Note: the PDK is modified. The flow below ran on IHP SG13G2 with a modified .lib file, in which the cells' delays, pin capacitances and power were randomly rescaled. The results are therefore not those of the original IHP SG13G2. The other PDK files (.lef, .gds, wire RC) are unchanged.

## src/rtl/gbuff_drain.sv

```systemverilog
// -----------------------------------------------------------------------------
// gbuff_drain
//
// Read-side drain engine for the output global buffer. Reads words 0..m-1 from
// the output SRAM through its synchronous read port. The words are streamed out
// over a valid/ready interface. A 3-deep prefetch FIFO absorbs host backpressure.
// The last word is flagged with out_last, and done pulses once the drain is
// complete.
//
// Ports:
//   clk        clock, all state on rising edge
//   rst        asynchronous, active-low reset
//   start      one-cycle drain request, honoured only in IDLE
//   m          number of words to drain, captured with start
//   sram_ren   SRAM read enable
//   sram_addr  SRAM read address, {0, rd_idx}
//   sram_do    SRAM read data, valid the cycle after sram_ren
//   out_valid  out_data holds a word
//   out_data   streamed word (FIFO head)
//   out_last   marks the word at index m-1
//   out_ready  host accepts the word when out_valid && out_ready
//   busy       drain in progress
//   done       one-cycle completion pulse
// -----------------------------------------------------------------------------
module gbuff_drain #(
  parameter int WORD_W = 32,
  parameter int ADDR_W = 10,
  parameter int FIFO_D = 3
) (
  input  logic              clk,
  input  logic              rst,
  input  logic              start,
  input  logic [7:0]        m,
  output logic              sram_ren,
  output logic [ADDR_W-1:0] sram_addr,
  input  logic [WORD_W-1:0] sram_do,
  output logic              out_valid,
  output logic [WORD_W-1:0] out_data,
  output logic              out_last,
  input  logic              out_ready,
  output logic              busy,
  output logic              done
);

  typedef enum logic [1:0] {
    IDLE = 2'd0,
    RUN  = 2'd1,
    DONE = 2'd2
  } state_t;

  state_t            state;
  logic [7:0]        m_q;
  logic [7:0]        rd_idx;
  logic [7:0]        tx_idx;
  logic              inflight;   // a read was issued last cycle; its data is on sram_do now
  logic [1:0]        fifo_count;
  logic [1:0]        wr_ptr;
  logic [1:0]        rd_ptr;
  logic [WORD_W-1:0] fifo_mem [FIFO_D];
  logic [2:0]        occupancy;
  logic              push;
  logic              pop;

  function automatic logic [1:0] next_ptr(input logic [1:0] p);
    return (p == 2'(FIFO_D - 1)) ? 2'd0 : p + 2'd1;
  endfunction

  // Reads in flight are counted as already occupying a FIFO slot. This means a
  // returning word always has room, and the decision depends on registered
  // state only. out_ready therefore never reaches sram_ren or sram_addr.
  assign occupancy = {1'b0, fifo_count} + {2'b00, inflight};
  assign sram_ren  = (state == RUN) && (rd_idx < m_q) && (occupancy < 3'(FIFO_D));
  assign sram_addr = {{(ADDR_W-8){1'b0}}, rd_idx};

  assign push      = inflight;
  assign out_valid = (fifo_count != 2'd0);
  assign out_data  = fifo_mem[rd_ptr];
  assign out_last  = out_valid && (tx_idx == m_q - 8'd1);
  assign pop       = out_valid && out_ready;

  // Decoded straight from the state register, so neither output glitches.
  assign busy = (state == RUN);
  assign done = (state == DONE);

  // NOTE: every register here uses non-blocking assignments. All of them then
  // see pre-edge values, whatever order the statements are written in.
  always_ff @(posedge clk or negedge rst) begin
    if (!rst) begin
      state      <= IDLE;
      m_q        <= '0;
      rd_idx     <= '0;
      tx_idx     <= '0;
      inflight   <= 1'b0;
      fifo_count <= '0;
      wr_ptr     <= '0;
      rd_ptr     <= '0;
      // NOTE: the FIFO storage is reset as well, although storage normally is
      // not. It is only three words, and this is what makes out_data read 0
      // during and straight after reset.
      for (int i = 0; i < FIFO_D; i++) fifo_mem[i] <= '0;
    end else begin
      inflight <= sram_ren;

      if (push) begin
        fifo_mem[wr_ptr] <= sram_do;
        wr_ptr           <= next_ptr(wr_ptr);
      end
      if (pop) rd_ptr <= next_ptr(rd_ptr);

      case ({push, pop})
        2'b10:   fifo_count <= fifo_count + 2'd1;
        2'b01:   fifo_count <= fifo_count - 2'd1;
        default: ;  // idle, or push and pop together: count is unchanged
      endcase

      if (sram_ren) rd_idx <= rd_idx + 8'd1;
      if (pop)      tx_idx <= tx_idx + 8'd1;

      case (state)
        IDLE: begin
          if (start) begin
            m_q    <= m;
            rd_idx <= '0;
            tx_idx <= '0;
            state  <= (m == 8'd0) ? DONE : RUN;
          end
        end
        RUN: begin
          if (pop && out_last) state <= DONE;
        end
        DONE:    state <= IDLE;
        default: state <= IDLE;
      endcase
    end
  end

endmodule

```

## config.mk

```make
export PLATFORM = ihp-sg13g2
export DESIGN_NAME = gbuff_drain
export DESIGN_NICKNAME = d
export VERILOG_FILES = /design/src/rtl/gbuff_drain.sv
export SDC_FILE = /design/constraint.sdc
export NUM_CORES = 1
export LEC_CHECK = 0
export BUFFER_PORTS_ARGS = -buffer_cell sg13g2_buf_2
export CORE_ASPECT_RATIO = 0.6
export CORE_MARGIN = 22
export CORE_UTILIZATION = 50
export CTS_CLUSTER_SIZE = 8
export DETAILED_ROUTE_END_ITERATION = 10
export LIB_FILES = /design/modified/sg13g2_stdcell_typ_1p20V_25C.lib
export PLACE_DENSITY = 0.73
export REMOVE_ABC_BUFFERS = 1
export SYNTH_ARGS = -nofsm -noshare
export SYNTH_HDL_FRONTEND = slang
export SYNTH_SLANG_ARGS = --single-unit
```

## constraint.sdc

```tcl
create_clock -name clk -period 2.65 [get_ports clk]
set_clock_uncertainty 0.05 [all_clocks]
set_input_delay 0.265 -clock clk [delete_from_list [all_inputs] [get_ports clk]]
set_output_delay 0.265 -clock clk [all_outputs]
set_load 0.005 [all_outputs]
```

## ihp-sg13g2_excerpts/config.mk

```make
# Some lines of ihp-sg13g2/config.mk
# A value set with ?= is a default, which the design's own settings replace.
export DONT_USE_CELLS += \
sg13g2_lgcp_1 \
sg13g2_sighold \
sg13g2_slgcp_1 \
sg13g2_dfrbp_2
export MIN_ROUTING_LAYER    ?= Metal2
export MAX_ROUTING_LAYER    ?= Metal5
```

## ihp-sg13g2_excerpts/tech.lef

```lef
# Some lines of ihp-sg13g2/lef/sg13g2_tech.lef
LAYER Metal1
  TYPE ROUTING ;
  DIRECTION HORIZONTAL ;
  PITCH 0.42 ;
  WIDTH 0.16 ;
END Metal1
LAYER Metal2
  TYPE ROUTING ;
  DIRECTION VERTICAL ;
  PITCH 0.48 ;
  WIDTH 0.20 ;
END Metal2
LAYER Metal3
  TYPE ROUTING ;
  DIRECTION HORIZONTAL ;
  PITCH 0.42 ;
  WIDTH 0.20 ;
END Metal3
LAYER Metal4
  TYPE ROUTING ;
  DIRECTION VERTICAL ;
  PITCH 0.48 ;
  WIDTH 0.20 ;
END Metal4
LAYER Metal5
  TYPE ROUTING ;
  DIRECTION HORIZONTAL ;
  PITCH 0.42 ;
  WIDTH 0.20 ;
END Metal5
# Some lines of ihp-sg13g2/lef/sg13g2_stdcell.lef
SITE CoreSite
  CLASS CORE ;
  SIZE 0.48 BY 3.78 ;
END CoreSite
```

## ihp-sg13g2_excerpts/setRC.tcl

```tcl
# Some lines of ihp-sg13g2/setRC.tcl
# Resistance in kohm and capacitance in pF, per um of wire. Final timing uses extracted values instead.
set_layer_rc -layer Metal2 -resistance 2.53519E-03 -capacitance 1.69121E-04
set_layer_rc -layer Metal3 -resistance 1.54329E-03 -capacitance 1.82832E-04
set_layer_rc -layer Metal4 -resistance 6.31424E-04 -capacitance 1.66454E-04
set_layer_rc -layer Metal5 -resistance 6.84051E-04 -capacitance 8.57431E-05
set_wire_rc -signal -resistance 2.07259E-03 -capacitance 1.73072E-04
set_wire_rc -clock -resistance 2.48603E-03 -capacitance 1.44812E-04
```

## ihp-sg13g2_excerpts/modified/cells.lib

```liberty
/* Modified .lib (not the original IHP SG13G2 values) */
/* An excerpt, not the whole library; the values are the modified ones that the flow read. It holds,
   for a selection of cell families, the type with the most total area after synthesis. Some cells
   of the worst setup path after synthesis are included. Some of that path's arcs have their delay
   table, with only the index points near the path's slews and loads. Where several tables fit an
   arc's edges, the slowest sets its delay; tables that set no delay on this path are left out. The
   other tables are samples, cut to their first index points. Everything else is left out. */
/* /design/modified/sg13g2_stdcell_typ_1p20V_25C.lib (modified) */
library (sg13g2_stdcell_typ_1p20V_25C) {
  delay_model : table_lookup;
  capacitive_load_unit (1,pf);
  leakage_power_unit : "1pW";
  time_unit : "1ns";
  voltage_unit : "1V";
  nom_voltage : 1.2;
  power_lut_template (POWER_7x7ds1) {
    variable_1 : input_transition_time;
    variable_2 : total_output_net_capacitance;
  }
  lu_table_template (TIMING_DELAY_7x7ds1) {
    variable_1 : input_net_transition;
    variable_2 : total_output_net_capacitance;
  }
  power_lut_template (passive_POWER_7x1ds1) {
    variable_1 : input_transition_time;
  }
  cell (sg13g2_a21o_1) {
    area : 12.7008;
    pin (X) {
      direction : "output";
      function : "((A1*A2)+B1)";
      timing () {
        related_pin : "A2";
        timing_sense : positive_unate;
        timing_type : combinational;
        when : "!B1";
        cell_fall (TIMING_DELAY_7x7ds1) {
          index_1 ("0.0966, 0.174");
          index_2 ("0.001, 0.0234");
          values ( \
            "0.14103, 0.210728", \
            "0.164302, 0.235472" \
          );
        }
      }
    }
    pin (A1) {
      direction : "input";
      capacitance : 0.002473;
      rise_capacitance : 0.00246608;
      fall_capacitance : 0.00247992;
    }
    pin (A2) {
      direction : "input";
      capacitance : 0.00255468;
      rise_capacitance : 0.00259476;
      fall_capacitance : 0.00251458;
    }
    pin (B1) {
      direction : "input";
      capacitance : 0.00239478;
      rise_capacitance : 0.00245332;
      fall_capacitance : 0.00233625;
    }
  }
  cell (sg13g2_a21oi_1) {
    area : 9.072;
    cell_leakage_power : 177.439;
    pin (Y) {
      direction : "output";
      function : "!((A1*A2)+B1)";
    }
    pin (A1) {
      direction : "input";
      capacitance : 0.00274267;
      rise_capacitance : 0.00271719;
      fall_capacitance : 0.00276815;
    }
    pin (A2) {
      direction : "input";
      capacitance : 0.00277504;
      rise_capacitance : 0.0028172;
      fall_capacitance : 0.00273288;
    }
    pin (B1) {
      direction : "input";
      capacitance : 0.00261924;
      rise_capacitance : 0.00268341;
      fall_capacitance : 0.00255509;
    }
  }
  cell (sg13g2_and2_1) {
    area : 9.072;
    cell_leakage_power : 262.835;
    pin (X) {
      direction : "output";
      function : "(A*B)";
      timing () {
        related_pin : "A";
        timing_sense : positive_unate;
        timing_type : combinational;
        cell_rise (TIMING_DELAY_7x7ds1) {
          index_1 ("0.0186, 0.0966, 0.174");
          index_2 ("0.001, 0.0234");
          values ( \
            "0.0576788, 0.117521", \
            "0.0856839, 0.146373", \
            "0.104062, 0.16547" \
          );
        }
      }
    }
    pin (A) {
      direction : "input";
      capacitance : 0.0029748;
      rise_capacitance : 0.00297691;
      fall_capacitance : 0.00297267;
    }
    pin (B) {
      direction : "input";
      capacitance : 0.00296726;
      rise_capacitance : 0.00302971;
      fall_capacitance : 0.00290481;
    }
  }
  cell (sg13g2_buf_1) {
    area : 7.2576;
    cell_leakage_power : 240.491;
    pin (X) {
      direction : "output";
      function : "A";
    }
    pin (A) {
      direction : "input";
      capacitance : 0.00233129;
      rise_capacitance : 0.00236151;
      fall_capacitance : 0.00230107;
    }
  }
  cell (sg13g2_buf_8) {
    area : 23.5872;
    pin (X) {
      direction : "output";
      function : "A";
      timing () {
        related_pin : "A";
        timing_sense : positive_unate;
        timing_type : combinational;
        cell_fall (TIMING_DELAY_7x7ds1) {
          index_1 ("0.0186, 0.0966");
          index_2 ("0.001, 0.1872");
          values ( \
            "0.0693449, 0.141442", \
            "0.110218, 0.183646" \
          );
        }
      }
    }
    pin (A) {
      direction : "input";
      capacitance : 0.00882275;
      rise_capacitance : 0.00897012;
      fall_capacitance : 0.0086754;
    }
  }
  cell (sg13g2_dfrbpq_1) {
    area : 48.9888;
    cell_leakage_power : 1174.19;
    pin (Q) {
      direction : "output";
      function : "IQ";
      timing () {
        related_pin : "CLK";
        timing_sense : non_unate;
        timing_type : rising_edge;
        cell_fall (TIMING_DELAY_7x7ds1) {
          index_1 ("0.0186, 0.0966, 0.174");
          index_2 ("0.001, 0.0234");
          values ( \
            "0.177428, 0.240486", \
            "0.220678, 0.283881", \
            "0.249754, 0.312923" \
          );
        }
      }
    }
    pin (CLK) {
      direction : "input";
      capacitance : 0.00304665;
      rise_capacitance : 0.00326629;
      fall_capacitance : 0.0027904;
      internal_power () {
        rise_power (passive_POWER_7x1ds1) {
          index_1 ("0.0186, 0.0966");
          values ( \
            "0.00883744, 0.0085284" \
          );
        }
      }
    }
    pin (D) {
      direction : "input";
      capacitance : 0.00156158;
      rise_capacitance : 0.00155048;
      fall_capacitance : 0.00157269;
    }
    pin (RESET_B) {
      direction : "input";
      capacitance : 0.00559533;
      rise_capacitance : 0.00560625;
      fall_capacitance : 0.00558622;
    }
    ff (IQ,IQN) {
      clear : "RESET_B'";
      clocked_on : "CLK";
      next_state : "D";
    }
  }
  cell (sg13g2_inv_1) {
    area : 5.4432;
    cell_leakage_power : 107.735;
    pin (Y) {
      direction : "output";
      function : "!(A)";
      timing () {
        related_pin : "A";
        timing_sense : negative_unate;
        timing_type : combinational;
        cell_rise (TIMING_DELAY_7x7ds1) {
          index_1 ("0.0186, 0.0966");
          index_2 ("0.001, 0.0234");
          values ( \
            "0.0207703, 0.0857459", \
            "0.0402317, 0.128653" \
          );
        }
      }
    }
    pin (A) {
      direction : "input";
      capacitance : 0.0030395;
      rise_capacitance : 0.00309435;
      fall_capacitance : 0.00298465;
    }
  }
  cell (sg13g2_mux2_1) {
    area : 18.144;
    cell_leakage_power : 507.458;
    pin (X) {
      direction : "output";
      function : "(!S*A0)+(S*A1)";
      timing () {
        related_pin : "S";
        timing_sense : negative_unate;
        timing_type : combinational;
        when : "(A0 * !A1)";
        cell_fall (TIMING_DELAY_7x7ds1) {
          index_1 ("0.0966, 0.174, 0.3294, 0.6408");
          index_2 ("0.001, 0.0234");
          values ( \
            "0.197791, 0.273697", \
            "0.222256, 0.298026", \
            "0.257349, 0.333227", \
            "0.30868, 0.384585" \
          );
        }
      }
      internal_power () {
        related_pin : "S";
        rise_power (POWER_7x7ds1) {
          index_1 ("0.0186, 0.0966");
          index_2 ("0.001, 0.0234");
          values ( \
            "0.00707988, 0.00737675", \
            "0.00700864, 0.00729045" \
          );
        }
      }
    }
    pin (A0) {
      direction : "input";
      capacitance : 0.00325324;
      rise_capacitance : 0.00330292;
      fall_capacitance : 0.00320355;
    }
    pin (A1) {
      direction : "input";
      capacitance : 0.00337499;
      rise_capacitance : 0.00342447;
      fall_capacitance : 0.00332551;
    }
    pin (S) {
      direction : "input";
      capacitance : 0.00590886;
      rise_capacitance : 0.00596301;
      fall_capacitance : 0.00585472;
    }
  }
  cell (sg13g2_nand2_1) {
    area : 7.2576;
    cell_leakage_power : 186.052;
    pin (Y) {
      direction : "output";
      function : "!(A*B)";
    }
    pin (A) {
      direction : "input";
      capacitance : 0.00383829;
      rise_capacitance : 0.00389376;
      fall_capacitance : 0.00378281;
    }
    pin (B) {
      direction : "input";
      capacitance : 0.0039609;
      rise_capacitance : 0.00411772;
      fall_capacitance : 0.00380407;
    }
  }
  cell (sg13g2_nand4_1) {
    area : 10.8864;
    pin (Y) {
      direction : "output";
      function : "!(A*B*C*D)";
      timing () {
        related_pin : "D";
        timing_sense : negative_unate;
        timing_type : combinational;
        cell_fall (TIMING_DELAY_7x7ds1) {
          index_1 ("0.0966, 0.174, 0.3294");
          index_2 ("0.001, 0.0234");
          values ( \
            "0.113146, 0.301584", \
            "0.13156, 0.325973", \
            "0.15859, 0.368176" \
          );
        }
      }
    }
    pin (A) {
      direction : "input";
      capacitance : 0.00381847;
      rise_capacitance : 0.00386029;
      fall_capacitance : 0.00377664;
    }
    pin (B) {
      direction : "input";
      capacitance : 0.00400375;
      rise_capacitance : 0.00413228;
      fall_capacitance : 0.00387521;
    }
    pin (C) {
      direction : "input";
      capacitance : 0.00402866;
      rise_capacitance : 0.0041741;
      fall_capacitance : 0.00388323;
    }
    pin (D) {
      direction : "input";
      capacitance : 0.00398912;
      rise_capacitance : 0.00415129;
      fall_capacitance : 0.00382697;
    }
  }
  cell (sg13g2_nor2b_1) {
    area : 9.072;
    cell_leakage_power : 200.597;
    pin (Y) {
      direction : "output";
      function : "!(A+!B_N)";
      internal_power () {
        related_pin : "B_N";
        rise_power (POWER_7x7ds1) {
          index_1 ("0.0186, 0.0966, 0.174");
          index_2 ("0.001, 0.0234");
          values ( \
            "0.00392926, 0.00407988", \
            "0.00383953, 0.00403233", \
            "0.0038095, 0.00398659" \
          );
        }
      }
    }
    pin (A) {
      direction : "input";
      capacitance : 0.00257266;
      rise_capacitance : 0.00263769;
      fall_capacitance : 0.00250763;
    }
    pin (B_N) {
      direction : "input";
      capacitance : 0.00199402;
      rise_capacitance : 0.00202059;
      fall_capacitance : 0.00196745;
    }
  }
  cell (sg13g2_nor3_1) {
    area : 9.072;
    pin (Y) {
      direction : "output";
      function : "!(A+B+C)";
      timing () {
        related_pin : "C";
        timing_sense : negative_unate;
        timing_type : combinational;
        cell_rise (TIMING_DELAY_7x7ds1) {
          index_1 ("0.0186, 0.0966");
          index_2 ("0.001, 0.0234");
          values ( \
            "0.0533209, 0.248226", \
            "0.0775302, 0.27676" \
          );
        }
      }
    }
    pin (A) {
      direction : "input";
      capacitance : 0.00264966;
      rise_capacitance : 0.00261371;
      fall_capacitance : 0.0026856;
    }
    pin (B) {
      direction : "input";
      capacitance : 0.00265959;
      rise_capacitance : 0.00265113;
      fall_capacitance : 0.00266805;
    }
    pin (C) {
      direction : "input";
      capacitance : 0.00255091;
      rise_capacitance : 0.00261904;
      fall_capacitance : 0.00248278;
    }
  }
  cell (sg13g2_o21ai_1) {
    area : 9.072;
    cell_leakage_power : 255.813;
    pin (Y) {
      direction : "output";
      function : "!((A1+A2)*B1)";
      timing () {
        related_pin : "B1";
        timing_sense : negative_unate;
        timing_type : combinational;
        when : "(!A1 * A2)";
        cell_rise (TIMING_DELAY_7x7ds1) {
          index_1 ("0.0186, 0.0966, 0.174");
          index_2 ("0.001, 0.0234");
          values ( \
            "0.0304051, 0.120481", \
            "0.0579907, 0.170817", \
            "0.0725143, 0.212802" \
          );
        }
      }
    }
    pin (A1) {
      direction : "input";
      capacitance : 0.00354013;
      rise_capacitance : 0.00363739;
      fall_capacitance : 0.00344287;
    }
    pin (A2) {
      direction : "input";
      capacitance : 0.00350763;
      rise_capacitance : 0.00370392;
      fall_capacitance : 0.00331134;
    }
    pin (B1) {
      direction : "input";
      capacitance : 0.00337011;
      rise_capacitance : 0.0034646;
      fall_capacitance : 0.00327562;
    }
  }
  cell (sg13g2_or3_1) {
    area : 12.7008;
    cell_leakage_power : 212.146;
    pin (X) {
      direction : "output";
      function : "(A+B+C)";
    }
    pin (A) {
      direction : "input";
      capacitance : 0.00350221;
      rise_capacitance : 0.00351649;
      fall_capacitance : 0.00348794;
    }
    pin (B) {
      direction : "input";
      capacitance : 0.0034123;
      rise_capacitance : 0.00346191;
      fall_capacitance : 0.00336269;
    }
    pin (C) {
      direction : "input";
      capacitance : 0.00324416;
      rise_capacitance : 0.00337418;
      fall_capacitance : 0.00311415;
    }
  }
  cell (sg13g2_or4_1) {
    area : 14.5152;
    pin (X) {
      direction : "output";
      function : "(A+B+C+D)";
      timing () {
        related_pin : "A";
        timing_sense : positive_unate;
        timing_type : combinational;
        cell_fall (TIMING_DELAY_7x7ds1) {
          index_1 ("0.0186, 0.0966");
          index_2 ("0.001, 0.0234");
          values ( \
            "0.182598, 0.267826", \
            "0.20826, 0.293467" \
          );
        }
      }
    }
    pin (A) {
      direction : "input";
      capacitance : 0.0034936;
      rise_capacitance : 0.00351138;
      fall_capacitance : 0.00347582;
    }
    pin (B) {
      direction : "input";
      capacitance : 0.00337115;
      rise_capacitance : 0.00341854;
      fall_capacitance : 0.00332378;
    }
    pin (C) {
      direction : "input";
      capacitance : 0.00332693;
      rise_capacitance : 0.00339575;
      fall_capacitance : 0.00325812;
    }
    pin (D) {
      direction : "input";
      capacitance : 0.00321609;
      rise_capacitance : 0.00335687;
      fall_capacitance : 0.00307531;
    }
  }
  cell (sg13g2_tielo) {
    area : 7.2576;
    cell_leakage_power : 153.297;
    pin (L_LO) {
      direction : "output";
      function : "0";
    }
  }
  cell (sg13g2_xnor2_1) {
    area : 14.5152;
    cell_leakage_power : 527.819;
    pin (Y) {
      direction : "output";
      function : "!(A^B)";
      timing () {
        related_pin : "A";
        timing_sense : non_unate;
        timing_type : combinational;
        cell_rise (TIMING_DELAY_7x7ds1) {
          index_1 ("0.0186, 0.0966, 0.174");
          index_2 ("0.001, 0.0234");
          values ( \
            "0.0462367, 0.158453", \
            "0.0696471, 0.185796", \
            "0.0841901, 0.209412" \
          );
        }
      }
    }
    pin (A) {
      direction : "input";
      capacitance : 0.00663371;
      rise_capacitance : 0.00667288;
      fall_capacitance : 0.00659455;
    }
    pin (B) {
      direction : "input";
      capacitance : 0.00600421;
      rise_capacitance : 0.00602934;
      fall_capacitance : 0.00597907;
    }
  }
}
```

The following results are with the modified .lib, not the original.
# --- The excerpt's cells in the synthesized netlist ---
synth_cells_by_type:
  columns: ["lib_cell", "n", "total_area_um2"]
  rows:
  - ["dfrbpq_1", 129, 6319.6]
  - ["mux2_1", 105, 1905.1]
  - ["nor2b_1", 47, 426.4]
  - ["o21ai_1", 47, 426.4]
  - ["a21oi_1", 42, 381.0]
  - ["nand2_1", 40, 290.3]
  - ["buf_1", 30, 217.7]
  - ["xnor2_1", 11, 159.7]
  - ["buf_8", 4, 94.3]
  - ["or3_1", 5, 63.5]
  - ["inv_1", 10, 54.4]
  - ["and2_1", 5, 45.4]
  - ["nand4_1", 4, 43.5]
  - ["a21o_1", 2, 25.4]
  - ["nor3_1", 2, 18.1]
  - ["or4_1", 1, 14.5]
  - ["tielo", 1, 7.3]
  - ["other types (14)", 68, 718.5]
  - ["all cells", 553, 11211.2]

# --- Slew, load and delay along the worst setup path after synthesis ---
# OpenSTA, ideal clock, no wires.
synth_path_start:
  kind: "register -> register"
  launch_clock_arrival_ns: 0.0000
synth_arcs:
  columns: ["lib_cell", "pins", "edge_in_out", "in_slew_ns", "output_load_pF", "arc_delay_ns", "t_out_ns"]
  rows:
  - ["dfrbpq_1", "CLK -> Q", "rise -> fall", 0.0000, 0.0087, 0.1887, 0.1887]
  - ["buf_8", "A -> X", "fall -> fall", 0.0420, 0.0200, 0.0890, 0.2777]
  - ["or4_1", "A -> X", "fall -> fall", 0.0263, 0.0164, 0.2437, 0.5214]
  - ["nor3_1", "C -> Y", "fall -> rise", 0.0831, 0.0121, 0.1719, 0.6933]
  - ["mux2_1", "S -> X", "rise -> fall", 0.1870, 0.0033, 0.2329, 0.9262]
  - ["o21ai_1", "B1 -> Y", "fall -> rise", 0.0425, 0.0072, 0.0656, 0.9918]
  - ["nand4_1", "D -> Y", "rise -> fall", 0.1270, 0.0058, 0.1615, 1.1533]
  - ["a21o_1", "A2 -> X", "fall -> fall", 0.1166, 0.0016, 0.1488, 1.3022]
synth_capture:
  arrival_time_ns: 1.3022
  required_time_ns: 2.4620
  path_slack_ns: 1.1599

The following results are with the modified .lib, not the original.
==> impl_results.md <==
* Status: complete, but fails checks
* Failing checks: fanout limit
* Tap Cells at 0
* Die area at 38000 um2
* Worst ir drop on vdd at 5550 uV
* Worst Tran Pin Value at 539 ps
* Number of antenna violations at the first check in global routing at 0
* CP Max Fanout at 8
* CTS-repair resized insts at 0
* Final setup violation count at 0
* Sequential-to-total area share from yosys stat at 56.4%
* Unique cell type count in the Yosys netlist at 31
* Fill cell count at 1041
* CP top delay family: buffers and inverters
* Fin crit share at 83.6%
* Die height at 160 um
* Die Wd at 237 um
* Most frequent CP cell: buf_2
* Max_cap viols at 0
* Area growth from synthesis to final layout at 20.9%
* Initial core utilization at 51.2%
* Port-buffer cells at 88
* Lkg Pwr at 1.59 uW
* CP Data Arrival Time at 1900 ps
* Hold Vio Cnt, Final at 0
* Clock root buffer: buf_8
* Antenna Cells at 0
* Post-CTS Setup Inserts at 0
* Crit start category: flop
* Gr ovfl total at 0
* Hold buffer count at CTS at 0
* Final TNS setup at 0 ps
* Minimum clock period at 2220 ps
* Dpl cells at 656
* Drt first-iter violations at 194
* Critical Path Sink Type: output port
* HPWL after detailed placement at 16200 um
* Kind of critical path: flop to output port
* RSZ-0062 raised after global routing: false
* Post-route DRC at 0
* Slowest stage delay, CP at 370 ps
* Clk Latency, worst-skew pair at 410 ps
* RD Place Congestion at 0.502
* CP max stage cell: nor2b_1
* Site row count at 30
* DR WL/cell at 30.0 um
* Rel. slew slack at 78.5%
* Largest net degree at the start of global routing at 17
* Layout Utilization at 61.9%
* Cell Area, Synth at 11200 um2
* Max-fanout violation count at 1
* Clk slew on worst S/H paths at 30 ps
* First-pass iteration count of the detailed router at 4
* Critical path buffer and inverter count at 3
* Post-DRT Antenna Nets at 0
* Vias in the first global route at 4879
* H-tree level count at 5
* Min-delay worst type: input pin to flop
* Final non-filler cell total at 706
* Mapped Avg Cell Area at 20.3 um2
* Final net count at 751
* Cell count after synthesis at 553
* Synth Register Bits at 129
* Yosys warning total at 1
* Total track usage at 7.58%
* Post-synth top flop: dfrbpq_1
* Core Area at 21900 um2
* Longest Clk Path Bufs at 3
* Vias per cell at 6.26
* Slew Limit Fails at 0
* CTS tree: built
* Clock tree sinks at 129
* Ratio of cells with drive above 1 in the final layout at 20.8%
* First-pass GRT wire length at 33400 um
* Worst EP required at 2340 ps
* Max Fclk at 0.451 GHz
* Post-Route WL at 21200 um
* Num CTS Buffers at 49
* I/O Pins at 91
* CP cell instances: nor2b_1 > buf_2 > buf_1 > nand2_1 > o21ai_1 > buf_2
* Power Density at 617 nW/um2
* Total number of vias at 4417
==> area by class of cell <==
class	instances	area (um2)	share of cell area (%)
clock inverter	1	5.44	0.0402
timing repair buffer	146	1220	9.04
multi-input combinational	369	4430	32.7
sequential	129	6320	46.6
clock buffer	49	1500	11.1
inverter	10	54.4	0.402
tie	2	14.5	0.107
==> final timing paths <==
check	startpoint	slack, ps	cells after the start	end
min reg2reg	rd_idx[7]	290	2	rd_idx[7]
max reg2reg	m_q[1]	890	6	state[1]
max	rd_ptr[0]	430	6	out_data[14]
min	m[3]	40	2	m_q[3]
max in group asynchronous	rst	1620	4	rd_idx[0]
min in group asynchronous	rst	310	2	fifo_mem[32]
==> report_power, final <==
| group | internal (uW) | total (uW) | switching, uW |
|---|---|---|---|
| combinational | 1220 | 2420 | 1200 |
| clock | 1610 | 2340 | 731 |
| sequential | 3150 | 3610 | 457 |
| total | 5980 | 8370 | 2390 |
==> metal layers <==
| layer | global-route usage, % | wire length (um) |
|---|---|---|
| Metal4 | 0.0459 | 211 |
| Metal3 | 12.8 | 9850 |
| Metal2 | 17.9 | 11100 |
| Metal5 | 0 | 0 |
==> kinds of logic (layout without fill, tap and decap cells) <==
| logic type | count (synthesis) | count (layout) | share of synthesized area [%] |
|---|---|---|---|
| buf+inv | 54 | 206 | 4.08 |
| mux | 108 | 108 | 17.5 |
| simple gates | 149 | 149 | 11.8 |
| compound gates | 94 | 94 | 7.82 |
| xor+xnor | 18 | 18 | 2.33 |
| other cells | 1 | 2 | 0.0647 |
| flops | 129 | 129 | 56.4 |
==> worst reg2reg max path, stage delays in order (launching register included) <==
cell      delay [ps]
dfrbpq_1         290
or4_1            310
nor3_1           200
mux2_1           240
o21ai_1           90
nand4_1          230
o21ai_1          190
==> per-stage QoR <==
stage | hold slack [ps] | power [uW] | setup WS, ps | instance area (um2)
after CTS | 24.3 | 8410 | 408 | 13500
after global placement | 277 | 5930 | 926 | 12000
after detailed placement | 288 | 6040 | 850 | 12000
final | 40.8 | 8370 | 434 | 13500
after floorplan | 263 | 5120 | 408 | 10800
after global routing | 17.7 | 8810 | 233 | 13500
==> flip-flops by register name (all words and copies together), names as in the netlist <==
signal / cells
fifo_mem: 96
tx_idx: 8
state: 2
m_q: 8
wr_ptr: 2
inflight: 1
rd_idx: 8
fifo_count: 2
rd_ptr: 2
==> synthesized netlist by cell type, types with 2 or more instances <==
master	instances	area share [%]
inv_1	10	0.49
nor2b_1	47	3.8
nand3_1	6	0.49
or3_1	5	0.57
a221oi_1	3	0.39
mux2_1	105	17
o21ai_1	47	3.8
buf_1	30	1.9
nor3_1	2	0.16
nand2b_1	9	0.73
nand4_1	4	0.39
nand2_1	40	2.6
buf_2	10	0.81
xor2_1	7	0.91
a21o_1	2	0.23
dfrbpq_1	129	56
mux2_2	3	0.53
nor3_2	2	0.29
nor4_1	4	0.39
a21oi_1	42	3.4
buf_8	4	0.84
and2_1	5	0.40
xnor2_1	11	1.4
nor2_1	18	1.2
and4_1	2	0.26
==> layout by cell type (no fill, tap or decap), types with 16 or more instances in the layout <==
| cell | n |
|---|---|
| a21oi_1 | 42 |
| buf_1 | 55 |
| buf_16 | 16 |
| buf_2 | 91 |
| buf_8 | 33 |
| dfrbpq_1 | 129 |
| mux2_1 | 105 |
| nand2_1 | 40 |
| nor2_1 | 18 |
| nor2b_1 | 47 |
| o21ai_1 | 47 |
No activity file was read; power rests on OpenSTA's default activity.
